### src/rtl/des_sbox_seq_if.sv
// rtl/des_sbox_seq_if.sv - valid/ready block-in, result-out bundle for the DES S-box stage
interface des_sbox_seq_if;
   logic        in_valid;
   logic        in_ready;
   logic [48:0] data_in;
   logic        out_valid;
   logic        out_ready;
   logic [32:0] data_out;

   modport master (
      output in_valid, data_in, out_ready,
      input  in_ready, out_valid, data_out
   );

   modport slave (
      input  in_valid, data_in, out_ready,
      output in_ready, out_valid, data_out
   );
endinterface

### src/rtl/des_sbox_seq.sv
// rtl/des_sbox_seq.sv - iterative DES S-box layer, BOXES_PER_CYCLE lookups per clock
module des_sbox_seq #(
   parameter int BOXES_PER_CYCLE = 1
) (
   input logic           clk,
   input logic           rst_n,
   des_sbox_seq_if.slave bus
);
   localparam int GROUPS = 8 / BOXES_PER_CYCLE;
   localparam int CW     = (GROUPS > 1) ? $clog2(GROUPS) : 1;

   typedef enum logic [1:0] {IDLE, BUSY, DONE} state_t;

   state_t        state;
   logic          in_ready_q;
   logic          out_valid_q;
   logic [CW-1:0] cnt;
   // MSB-first working copies: DES bit 1 sits at the top of each vector
   logic [47:0]   blk;
   logic [31:0]   res;
   logic [31:0]   res_next;
   logic [32:0]   data_des;
   logic [2:0]    first;
   logic          unused_bit0;

   function automatic logic [3:0] sbox(input logic [2:0] idx, input logic [5:0] x);
      logic [255:0] t;
      logic [5:0]   a;
      case (idx)
         3'd0:    t = 256'hE4D12FB83A6C5907_0F74E2D1A6CB9538_41E8D62BFC973A50_FC8249175B3EA06D;
         3'd1:    t = 256'hF18E6B34972DC05A_3D47F28EC01A69B5_0E7BA4D158C6932F_D8A13F42B67C05E9;
         3'd2:    t = 256'hA09E63F51DC7B428_D709346A285ECBF1_D6498F30B12C5AE7_1AD069874FE3B52C;
         3'd3:    t = 256'h7DE3069A1285BC4F_D8B56F03472C1AE9_A690CB7DF13E5284_3F06A1D8945BC72E;
         3'd4:    t = 256'h2C417AB6853FD0E9_EB2C47D150FA3986_421BAD78F9C5630E_B8C71E2D6F09A453;
         3'd5:    t = 256'hC1AF92680D34E75B_AF427C9561DE0B38_9EF528C3704A1DB6_432C95FABE17608D;
         3'd6:    t = 256'h4B2EF08D3C975A61_D0B7491AE35C2F86_14BDC37EAF680592_6BD814A7950FE23C;
         default: t = 256'hD2846FB1A93E50C7_1FD8A374C56B0E92_7B419CE206ADF358_21E74A8DFC90356B;
      endcase
      // row {b1,b6} selects the 16-entry line, column {b2..b5} the nibble within it
      a = {x[5], x[0], x[4:1]};
      return t[255 - 4*int'(a) -: 4];
   endfunction

   assign first       = 3'(int'(cnt) * BOXES_PER_CYCLE);
   assign unused_bit0 = bus.data_in[0];

   always_comb begin
      res_next = res;
      for (int j = 0; j < BOXES_PER_CYCLE; j++) begin
         res_next[31 - 4*(int'(first) + j) -: 4] =
            sbox(3'(int'(first) + j), blk[47 - 6*(int'(first) + j) -: 6]);
      end
   end

   always_comb begin
      data_des = '0;
      for (int k = 1; k <= 32; k++) data_des[k] = res[32-k];
   end

   always_ff @(posedge clk or negedge rst_n) begin
      if (!rst_n) begin
         state       <= IDLE;
         in_ready_q  <= 1'b1;
         out_valid_q <= 1'b0;
         cnt         <= '0;
         blk         <= '0;
         res         <= '0;
      end else begin
         case (state)
            IDLE: begin
               if (bus.in_valid) begin
                  for (int k = 1; k <= 48; k++) blk[48-k] <= bus.data_in[k];
                  cnt        <= '0;
                  in_ready_q <= 1'b0;
                  state      <= BUSY;
               end
            end
            BUSY: begin
               res <= res_next;
               cnt <= cnt + CW'(1);
               if (cnt == CW'(GROUPS - 1)) begin
                  out_valid_q <= 1'b1;
                  state       <= DONE;
               end
            end
            DONE: begin
               if (bus.out_ready) begin
                  out_valid_q <= 1'b0;
                  in_ready_q  <= 1'b1;
                  state       <= IDLE;
               end
            end
            default: begin
               state       <= IDLE;
               in_ready_q  <= 1'b1;
               out_valid_q <= 1'b0;
            end
         endcase
      end
   end

   assign bus.in_ready  = in_ready_q;
   assign bus.out_valid = out_valid_q;
   assign bus.data_out  = data_des;
endmodule

### src/flat_wrapper.sv
// flat-port wrapper written by rule: the top's interface ports become plain ports
module des_sbox_seq_flat 
#(
   parameter int BOXES_PER_CYCLE = 1
)
  (clk, rst_n, bus_in_valid, bus_data_in, bus_out_ready, bus_in_ready, bus_out_valid, bus_data_out);
  des_sbox_seq_if bus_i ();
  input logic clk;
  input logic rst_n;
  input wire logic [$bits(bus_i.in_valid)-1:0] bus_in_valid;
  input wire logic [$bits(bus_i.data_in)-1:0] bus_data_in;
  input wire logic [$bits(bus_i.out_ready)-1:0] bus_out_ready;
  output wire logic [$bits(bus_i.in_ready)-1:0] bus_in_ready;
  output wire logic [$bits(bus_i.out_valid)-1:0] bus_out_valid;
  output wire logic [$bits(bus_i.data_out)-1:0] bus_data_out;
  assign bus_i.in_valid = bus_in_valid;
  assign bus_i.data_in = bus_data_in;
  assign bus_i.out_ready = bus_out_ready;
  assign bus_in_ready = bus_i.in_ready;
  assign bus_out_valid = bus_i.out_valid;
  assign bus_data_out = bus_i.data_out;
  des_sbox_seq #(.BOXES_PER_CYCLE(BOXES_PER_CYCLE)) u_core (.clk(clk), .rst_n(rst_n), .bus(bus_i));
endmodule
### config.mk
export PLATFORM = ihp-sg13g2
export DESIGN_NAME = des_sbox_seq_flat
export DESIGN_NICKNAME = d
export VERILOG_FILES = /design/src/rtl/des_sbox_seq_if.sv /design/src/rtl/des_sbox_seq.sv /design/src/flat_wrapper.sv
export SDC_FILE = /design/constraint.sdc
export NUM_CORES = 1
export LEC_CHECK = 0
export ABC_AREA = 1
export BUFFER_PORTS_ARGS = -buffer_cell sg13g2_buf_2
export CAP_MARGIN = 20
export CORE_ASPECT_RATIO = 1.4
export CORE_MARGIN = 20
export CORE_UTILIZATION = 55
export CTS_CLUSTER_SIZE = 6
export DETAILED_ROUTE_END_ITERATION = 8
export PLACE_DENSITY = 0.76
export REMOVE_ABC_BUFFERS = 1
export SLEW_MARGIN = 25
export SYNTH_ARGS = -nofsm -noshare
export SYNTH_HDL_FRONTEND = slang
export SYNTH_SLANG_ARGS = --single-unit
### constraint.sdc
create_clock -name clk -period 6.25 [get_ports clk]
set_clock_uncertainty 0.05 [all_clocks]
set_input_delay 0.625 -clock clk [delete_from_list [all_inputs] [get_ports clk]]
set_output_delay 0.625 -clock clk [all_outputs]
set_load 0.1 [all_outputs]
---- Word-level counts from Yosys, hierarchy flattened ----
Index checks and enable logic that the tools add are counted.
storage, ports and cells
  register bits ........................... 87
  input bits .............................. 53
  output and inout bits ................... 35
  logic and storage cells ................. 52
operators by class
  add/sub/neg operators ................... 5
  multipliers ............................. 1
  equal/unequal tests ..................... 12
  shifts and indexed selects .............. 4
  muxes and demuxes ....................... 14
  bitwise gates (word level) .............. 2
  reductions and logical operators ........ 8
operator list
  cell                                                                      number
  256-bit case mux with 7 select lines                                      1
  259-bit by 32-bit variable part select with 4-bit output                  1
  53-bit by 32-bit variable part select with 6-bit output                   1
  4-bit by 33-bit variable shift with 35-bit output (first input constant)  1
  4-bit by 33-bit variable part select with 35-bit output                   1
  32-bit negator with 33-bit output                                         1
  32-bit bitwise mux                                                        1
  7-bit by 32-bit subtractor with 32-bit output (first input constant)      1
  3-bit == test (second input constant)                                     4
  3-bit AND reduction                                                       3
  8-bit by 8-bit subtractor with 9-bit output (first input constant)        1
  3-bit by 2-bit == test with 1-bit output (second input constant)          2
  2-bit 2-to-1 mux                                                          3
  1-bit case mux with 3 select lines                                        2
  2-bit case mux with 3 select lines                                        1
  3-bit case mux with 2 select lines                                        1
  5-bit by 5-bit subtractor with 6-bit output (first input constant)        1
  2-bit by 3-bit multiplier with 5-bit output (first input constant)        1
  1-bit 2-to-1 mux                                                          4
  2-bit inequality test (second input constant)                             2
  2-bit AND reduction                                                       2
  3-bit by 1-bit adder with 3-bit output (second input constant)            1
  3-bit by 1-bit == test with 1-bit output (second input constant)          1
  3-bit zero test                                                           1
  7 further kinds                                                           8

---- Longest topological paths before layout ----
Gate-level depths: netlist of run 1.
  depth after elaboration ................. 7
  gate-level depth with buffers ........... 25
  depth with buffers taken out ............ 21

---- Least setup slack after synthesis of run 1 ----
OpenSTA, ideal clock, no wires.
  path kind ............................... register to register
  from .................................... reg u_core.cnt[1]
  to ...................................... reg u_core.res[10]
  library setup time ...................... 0.124 ns
  arrival ................................. 1.904 ns
  slack ................................... 4.173 ns
  cell stages (with the launch flop) ...... 22
  buffers on the path ..................... 5
  clock period less this slack ............ 2.077 ns
  path through ............................ dfrbpq_1 buf_16 nand3_1 buf_4 nand2_2 nand2_2 inv_4 nand3_1 nand3_1 nand2_2 nand2_2 buf_8 buf_8 buf_16 nand3_1 a21oi_1 nand2_1 a21oi_1 nand2_1 nand3_1 nand2_2 a21oi_2
between the ends
  word-level cells in the longest chain between the ends .. 7
RTL lines
  what                                                      RTL line            RTL
  from (decl)                                               des_sbox_seq.sv:17  logic [CW-1:0] cnt;
  from (signal assigned)                                    des_sbox_seq.sv:80  cnt <= cnt + CW'(1);
  2-bit by 3-bit multiplier with 5-bit output               des_sbox_seq.sv:51  sbox(3'(int'(first) + j), blk[47 - 6*(int'(first) + j) -: 6]);
  7-bit by 32-bit subtractor with 32-bit output             des_sbox_seq.sv:51
  53-bit by 32-bit variable part select with 6-bit output   des_sbox_seq.sv:51
  8-bit by 8-bit subtractor with 9-bit output               des_sbox_seq.sv:41  return t[255 - 4*int'(a) -: 4];
  259-bit by 32-bit variable part select with 4-bit output  des_sbox_seq.sv:41
  4-bit by 33-bit variable part select with 35-bit output   des_sbox_seq.sv:50  res_next[31 - 4*(int'(first) + j) -: 4] =
  32-bit bitwise mux *                                      des_sbox_seq.sv:50
  to (signal assigned)                                      des_sbox_seq.sv:79  res <= res_next;
  to (decl)                                                 des_sbox_seq.sv:20  logic [31:0] res;
Mark *: on every way between the ends. The rest lies on a longest branch, timed or not.
A chain may end at the register's enable or synchronous reset.

---- Final worst setup path of run 1 ----
  from .................................... reg u_core.cnt[0]
  to ...................................... reg u_core.res[31]
Same word-level chain as after synthesis.

==> summary.md, run 1 <==
| Metric | Value |
|---|---|
| Period utilisation layout | 60.1% |
| Most common cell after layout, fill and taps aside | nand2_1 |
| Clk slew on worst S/H paths | 0.03 ns |
| Status | complete, but fails checks |
| Max-slew violations | 0 |
| Post-Syn Instances | 1099 |
| DRT antenna net count | 0 |
| Share of cells above drive strength 1 | 11.9% |
| Post-synthesis sequential area ratio | 32.0% |
| Worst min-delay path class | flip-flop to flip-flop |
| Bufs and invs on worst path | 6 |
| Reg2Reg Capture Point | u_core.res[31] |
| Synth area leader | dfrbpq_1 |
| Worst EP arrival | 3.87 ns |
| Clock sinks | 87 |
| First-iteration detailed-routing DRC count | 779 |
| Port bufs | 85 |
| Critical path class | flip-flop to flip-flop |
| Tightest Pin Transition | 0.495 ns |
| Relative slew slack | 80.3% |
| CTS Buf Count | 17 |
| Total Routed Length | 34100 um |
| Commonest cells after routing, fill and taps aside | 266 x nand2_1, 158 x nor2_1, 156 x nand3_1 |
| Maxcap violations | 0 |
| I/O pin count | 88 |
| DR DRC count | 0 |
| Synth area leaders | dfrbpq_1 32%, nand2_1 14%, nand3_1 11%, nor2_1 8.6%, a21oi_1 5.2% |
| WHS Path Cells | 2 |
| Worst-Skew Late Latency | 0.29 ns |
| Vias | 8094 |
| Tapcells | 0 |
| Final min period | 3.76 ns |
| CP required | 6.37 ns |
| Post-CTS resize count | 0 |
| Placed Area | 13800 um2 |
| Vias per std cell | 6.54 |
| Failing checks | fanout limit |
| Seq cells post-synth | 87 |
| Critical-path top delay cell | nand3_1 |
| Initial core utilization | 56.1% |
| Worst-path maximum fanout | 8 |
| Die W | 172 um |
| Row cnt | 48 |
| Max stage delay on crit path | 0.45 ns |
| Hold Startpoint | u_core.bus.out_valid |
| Global router's overall resource usage | 12.0% |
| R2R Setup Slk | 2.49 ns |
| TNS Setup | 0 ns |
| Synth-to-Final Area Change | 9.36% |
| Cell Area, Synth | 13300 um2 |
| Area share of the largest cell type after synthesis | 32.0% |
| Crit start category | flip-flop |
| CORE AREA | 23800 um2 |
| Root Driver | buf_8 |
| Gr ovfl total | 0 |
| Clock H-tree levels | 4 |
| Setup-failing EPs final | 0 |
| Multi-input gate area | 7590 um2 |
| Critical Path, Cell by Cell | buf_1 > nand3_1 > nand2_2 > nand2_2 > inv_4 > nand3_1 > nand3_1 > nand2_2 > nand2_2 > buf_1 > buf_1 > buf_1 > buf_1 > nand3_1 > nand2_1 > nand2_1 > nand2_1 > a21oi_1 > nand2_1 > nand2_1 > nor2b_1 > nor3_1 > nor2_1 |
| Wirelength per Cell | 27.5 um |
| CTS tree | done |
| Register Area | 4260 um2 |
| Post-route cell area | 14600 um2 |
| Fillers | 1384 |
| Max-fanout violation count | 1 |
| Hold buffers post-CTS | 0 |
| Die Ht | 224 um |
| Fin nets | 1284 |
| Maximum clock path buffer count | 2 |
| RSZ-0062 raised after global routing | false |
| Final hold violation count | 0 |
| Hold Path End | u_core.bus.out_valid |
| Initial antenna violation count | 0 |
| YS warnings | 1 |
| Largest net degree at the start of global routing | 17 |
| Setup Buffers After CTS | 0 |
| Reg-to-Reg Start | u_core.cnt[0] |
| Antenna cells | 0 |
| Netlist cell types | 28 |
| Die ar. | 38500 um2 |
| Mean area per synthesized cell | 12.1 um2 |
| Fmax | 266 MHz |
| Reg2Reg Depth | 23 |
| Wire length of the first global-routing pass | 52600 um |
| Vias in the first global route | 7706 |
| RePlAce Congestion | 0.596 |
| CP Capture Type | flip-flop |
| Prevailing post-synth register cell | dfrbpq_1 |
| Crit path max-delay family | simple AND/OR/NAND/NOR gates |
| Pre-antenna DRT Iters | 5 |
| HPWL Detailed | 27300 um |
## Yosys cell counts, types with 12 or more instances
library cell	count
nand2_1	266
nor2_1	158
nand3_1	156
dfrbpq_1	87
a21oi_1	77
inv_1	66
o21ai_1	43
mux2_1	37
buf_1	27
nor3_1	23
nand2b_1	22
buf_2	21
nor2b_1	21
nand2_2	19
a21oi_2	12
## routing by layer
layer	GRT usage [%]	wire length, um
Metal4	2.40	4900
Metal3	16.8	13400
Metal2	30.7	15700
Metal5	0	78
## worst register-to-register path, stage by stage, from the launching register on
cell	delay [ns]
dfrbpq_1	0.27
buf_1	0.19
nand3_1	0.45
nand2_2	0.19
nand2_2	0.20
inv_4	0.08
nand3_1	0.12
nand3_1	0.13
nand2_2	0.12
nand2_2	0.09
buf_1	0.19
buf_1	0.23
buf_1	0.19
buf_1	0.18
nand3_1	0.14
nand2_1	0.07
nand2_1	0.05
nand2_1	0.04
a21oi_1	0.06
nand2_1	0.06
nand2_1	0.06
nor2b_1	0.29
nor3_1	0.11
nor2_1	0.08
## how the worst max path moves through the flow
stage                          end  cells past startpoint     startpoint
floorplan           u_core.res[11]                     15  u_core.cnt[0]
global placement    u_core.res[25]                     22  u_core.cnt[0]
detailed placement  u_core.res[19]                     23  u_core.cnt[0]
CTS                 u_core.res[17]                     22  u_core.cnt[0]
global route        u_core.res[23]                     23  u_core.cnt[0]
finish              u_core.res[31]                     23  u_core.cnt[0]
## kinds of logic (layout without fill, tap and decap cells)
group	after synthesis	after routing	share of synthesized area (%)
compound gates	148	148	10.9
buf+inv	146	285	11.1
flops	87	87	32.0
mux	37	37	5.04
other cells	1	1	0.0544
simple gates	680	680	41.0
## per-stage QoR
stage / util [%] / setup WS, ns / hold slack (ns) / instances
after global placement: 58.0 / 2.70 / 0.228 / 1212
after floorplan: - / 2.19 / 0.219 / 1025
after detailed placement: 58.0 / 2.68 / 0.234 / 1212
after global routing: 61.3 / 2.23 / 0.264 / 1238
final: 61.3 / 2.49 / 0.238 / 1238
after CTS: 61.3 / 2.66 / 0.242 / 1238
## state kept, by name, indices dropped and copies added, names as in the netlist
register and cells:
u_core.blk 48, u_core.bus.in_ready 1, u_core.bus.out_valid 1, u_core.cnt 3, u_core.res 32, u_core.state 2
## layout make-up
class	count	share of cell area [%]
multi-input cells	865	52.0
flip-flops and latches	87	29.2
repair buffers	187	10.4
clock buffers	17	5.14
inverters	72	2.84
clock inverters	9	0.336
tie cells	1	0.0498
Power of run 1 is left out: the tool's default activity adds up to more than one toggle a clock period on the data nets, which glitch-free logic cannot reach.
==> inputs of run 2 (changes only) <==
PLACE_DENSITY = 0.79   (was 0.76)
clock period = 3.08 ns   (was 6.25 ns; I/O delays follow)
==> summary.md, run 2 (synthesis results as in run 1) <==
| Metric | Value |
|---|---|
| Multi-input gate area | 7610 um2 (was 7590 um2) |
| Crit start category | flip-flop (unchanged) |
| Pre-antenna DRT Iters | 5 (unchanged) |
| Top flop regs | u_core.blk (48), u_core.res (32), u_core.cnt (3) (unchanged) |
| CP Capture Type | flip-flop (unchanged) |
| Metal4 routed WL | 5630 um (was 4900 um) |
| Metal2 Usage GRT | 30.5% (was 30.7%) |
| Metal4 Track Usage GR | 2.97% (was 2.40%) |
| Final hold violation count | 0 (unchanged) |
| RSZ-0062 raised after global routing | false (unchanged) |
| DR WL Metal3 | 13800 um (was 13400 um) |
| Initial core utilization | 56.1% (unchanged) |
| Tapcells | 0 (unchanged) |
| Largest Register | u_core.blk (unchanged) |
| Final min period | 2.83 ns (was 3.76 ns) |
| Worst min-delay path class | input pin to flip-flop (was flip-flop to flip-flop) |
| Synth-to-Final Area Change | 11.8% (was 9.36%) |
| Row cnt | 48 (unchanged) |
| Die ar. | 38500 um2 (unchanged) |
| Global router's overall resource usage | 12.2% (was 12.0%) |
| Clock sinks | 87 (unchanged) |
| Non-Filler Instances | 1267 (was 1238) |
| CP required | 3.21 ns (was 6.37 ns) |
| Fillers | 1359 (was 1384) |
| Root Driver | buf_8 (unchanged) |
| Vias in the first global route | 7812 (was 7706) |
| Maximum clock path buffer count | 2 (unchanged) |
| Worst EP arrival | 2.96 ns (was 3.87 ns) |
| Antenna cells | 0 (unchanged) |
| HPWL Detailed | 27800 um (was 27300 um) |
| Vias per std cell | 6.60 (was 6.54) |
| Die Ht | 224 um (unchanged) |
| Metal3 usage | 17.1% (was 16.8%) |
| I/O pin count | 88 (unchanged) |
| Worst-path maximum fanout | 8 (unchanged) |
| Total Routed Length | 34700 um (was 34100 um) |
| Tightest Pin Transition | 0.367 ns (was 0.495 ns) |
| Worst-Skew Late Latency | 0.30 ns (was 0.29 ns) |
| CORE AREA | 23800 um2 (unchanged) |
| Share of cells above drive strength 1 | 13.7% (was 11.9%) |
| Global routing's busiest layer | Metal2 (unchanged) |
| Fmax | 353 MHz (was 266 MHz) |
| Largest net degree at the start of global routing | 17 (unchanged) |
| Max-slew violations | 0 (unchanged) |
| Port bufs | 85 (unchanged) |
| Hold buffers post-CTS | 0 (unchanged) |
| Initial antenna violation count | 0 (unchanged) |
| Setup-failing EPs final | 0 (unchanged) |
| CTS tree | done (unchanged) |
| Max-fanout violation count | 1 (unchanged) |
| Fin nets | 1313 (was 1284) |
| Critical path class | flip-flop to flip-flop (unchanged) |
| Register Area | 4260 um2 (unchanged) |
| Gr ovfl total | 0 (unchanged) |
| Wirelength per Cell | 27.4 um (was 27.5 um) |
| Commonest cells after routing, fill and taps aside | 265 x nand2_1, 158 x nor2_1, 156 x nand3_1 (was 266 x nand2_1, 158 x nor2_1, 156 x nand3_1) |
| DR DRC count | 0 (unchanged) |
| First-iteration detailed-routing DRC count | 758 (was 779) |
| Die W | 172 um (unchanged) |
| Wire length of the first global-routing pass | 53100 um (was 52600 um) |
| Metal2 wire length | 15200 um (was 15700 um) |
| Clk slew on worst S/H paths | 0.03 ns (about the same) |
| Max reg flops | 48 (unchanged) |
| Status | complete, but fails checks (unchanged) |
| Failing checks | fanout limit (unchanged) |
| Vias | 8360 (was 8094) |
| Period utilisation layout | 92.0% (was 60.1%) |
| CTS Buf Count | 17 (unchanged) |
| RePlAce Congestion | 0.623 (was 0.596) |
| Clock H-tree levels | 4 (unchanged) |
| Dpl cells | 1240 (was 1212) |
| DRT antenna net count | 0 (unchanged) |
| Relative slew slack | 85.4% (was 80.3%) |
| Maxcap violations | 0 (unchanged) |
| Most common cell after layout, fill and taps aside | nand2_1 (unchanged) |
## run 2: cell types whose count changed in the layout (fill, tap and decap cells not counted)
cell,before,now
nand2_2,19,20
buf_4,0,1
nand2b_2,0,1
buf_1,102,110
a21oi_2,12,13
a21oi_1,77,76
nor2b_1,21,19
buf_8,1,4
nand2_1,266,265
nor2b_2,0,2
nand2b_1,22,21
buf_2,85,102
## run 2: layout make-up
type,count,area share (%)
Multi-Input combinational cell,865,51.1
Clock inverter,9,0.329
Sequential cell,87,28.6
Timing Repair Buffer,216,12.1
Clock buffer,17,5.03
Tie cell,1,0.0487
Inverter,72,2.78
## run 2: final timing paths
kind | slack (ns) | endpoint | start | cells after the start
min reg2reg | 0.24 | u_core.bus.out_valid | u_core.bus.out_valid | 2
max reg2reg | 0.25 | u_core.res[11] | u_core.cnt[2] | 20
max in group asynchronous | 2.00 | u_core.res[17] | rst_n | 4
min in group asynchronous | 0.20 | u_core.res[13] | rst_n | 1
min | 0.14 | u_core.blk[1] | bus_data_in[47] | 3
max | 0.25 | u_core.res[11] | u_core.cnt[2] | 20
## run 2: worst max-delay path, cell delays in order, from the launching register on
cell      delay [ns]
dfrbpq_1        0.29
buf_1           0.23
nor2_1          0.11
nor2_2          0.17
nand2_1         0.09
nand3_1         0.07
nand3_1         0.19
nand2_2         0.15
nand2_2         0.15
buf_2           0.17
buf_1           0.16
a21oi_1         0.13
o21ai_1         0.11
nand2_1         0.05
nand2_1         0.08
a21oi_1         0.09
nand2_1         0.06
nor2b_1         0.08
buf_2           0.12
nor3_1          0.12
nor2_1          0.07
## run 2: routing by layer
metal,up-vias,share of wire [%]
Metal1,3981,-
Metal2,3668,44
Metal3,681,40
Metal4,30,16
Metal5,-,0.27
## run 2: per-stage QoR
step	TNS, ns	worst slack [ns]	util, %	area, um2	hold WS, ns
2_1_floorplan	-29.98	-0.983	-	12300	0.219
3_3_place_gp	0	0.152	59.1	14000	0.229
3_5_place_dp	0	0.124	59.1	14000	0.236
4_1_cts	0	0.0416	62.4	14800	0.114
5_1_grt	0	0.0281	62.7	14900	0.121
6_report	0	0.245	62.7	14900	0.143
## run 2: timing repair
item | CTS | global route
resized for setup | 0 | 9
endpoints found under the setup margin | 0 | 32
setup buffers | 0 | 1
Power of run 2 is left out for the same reason.
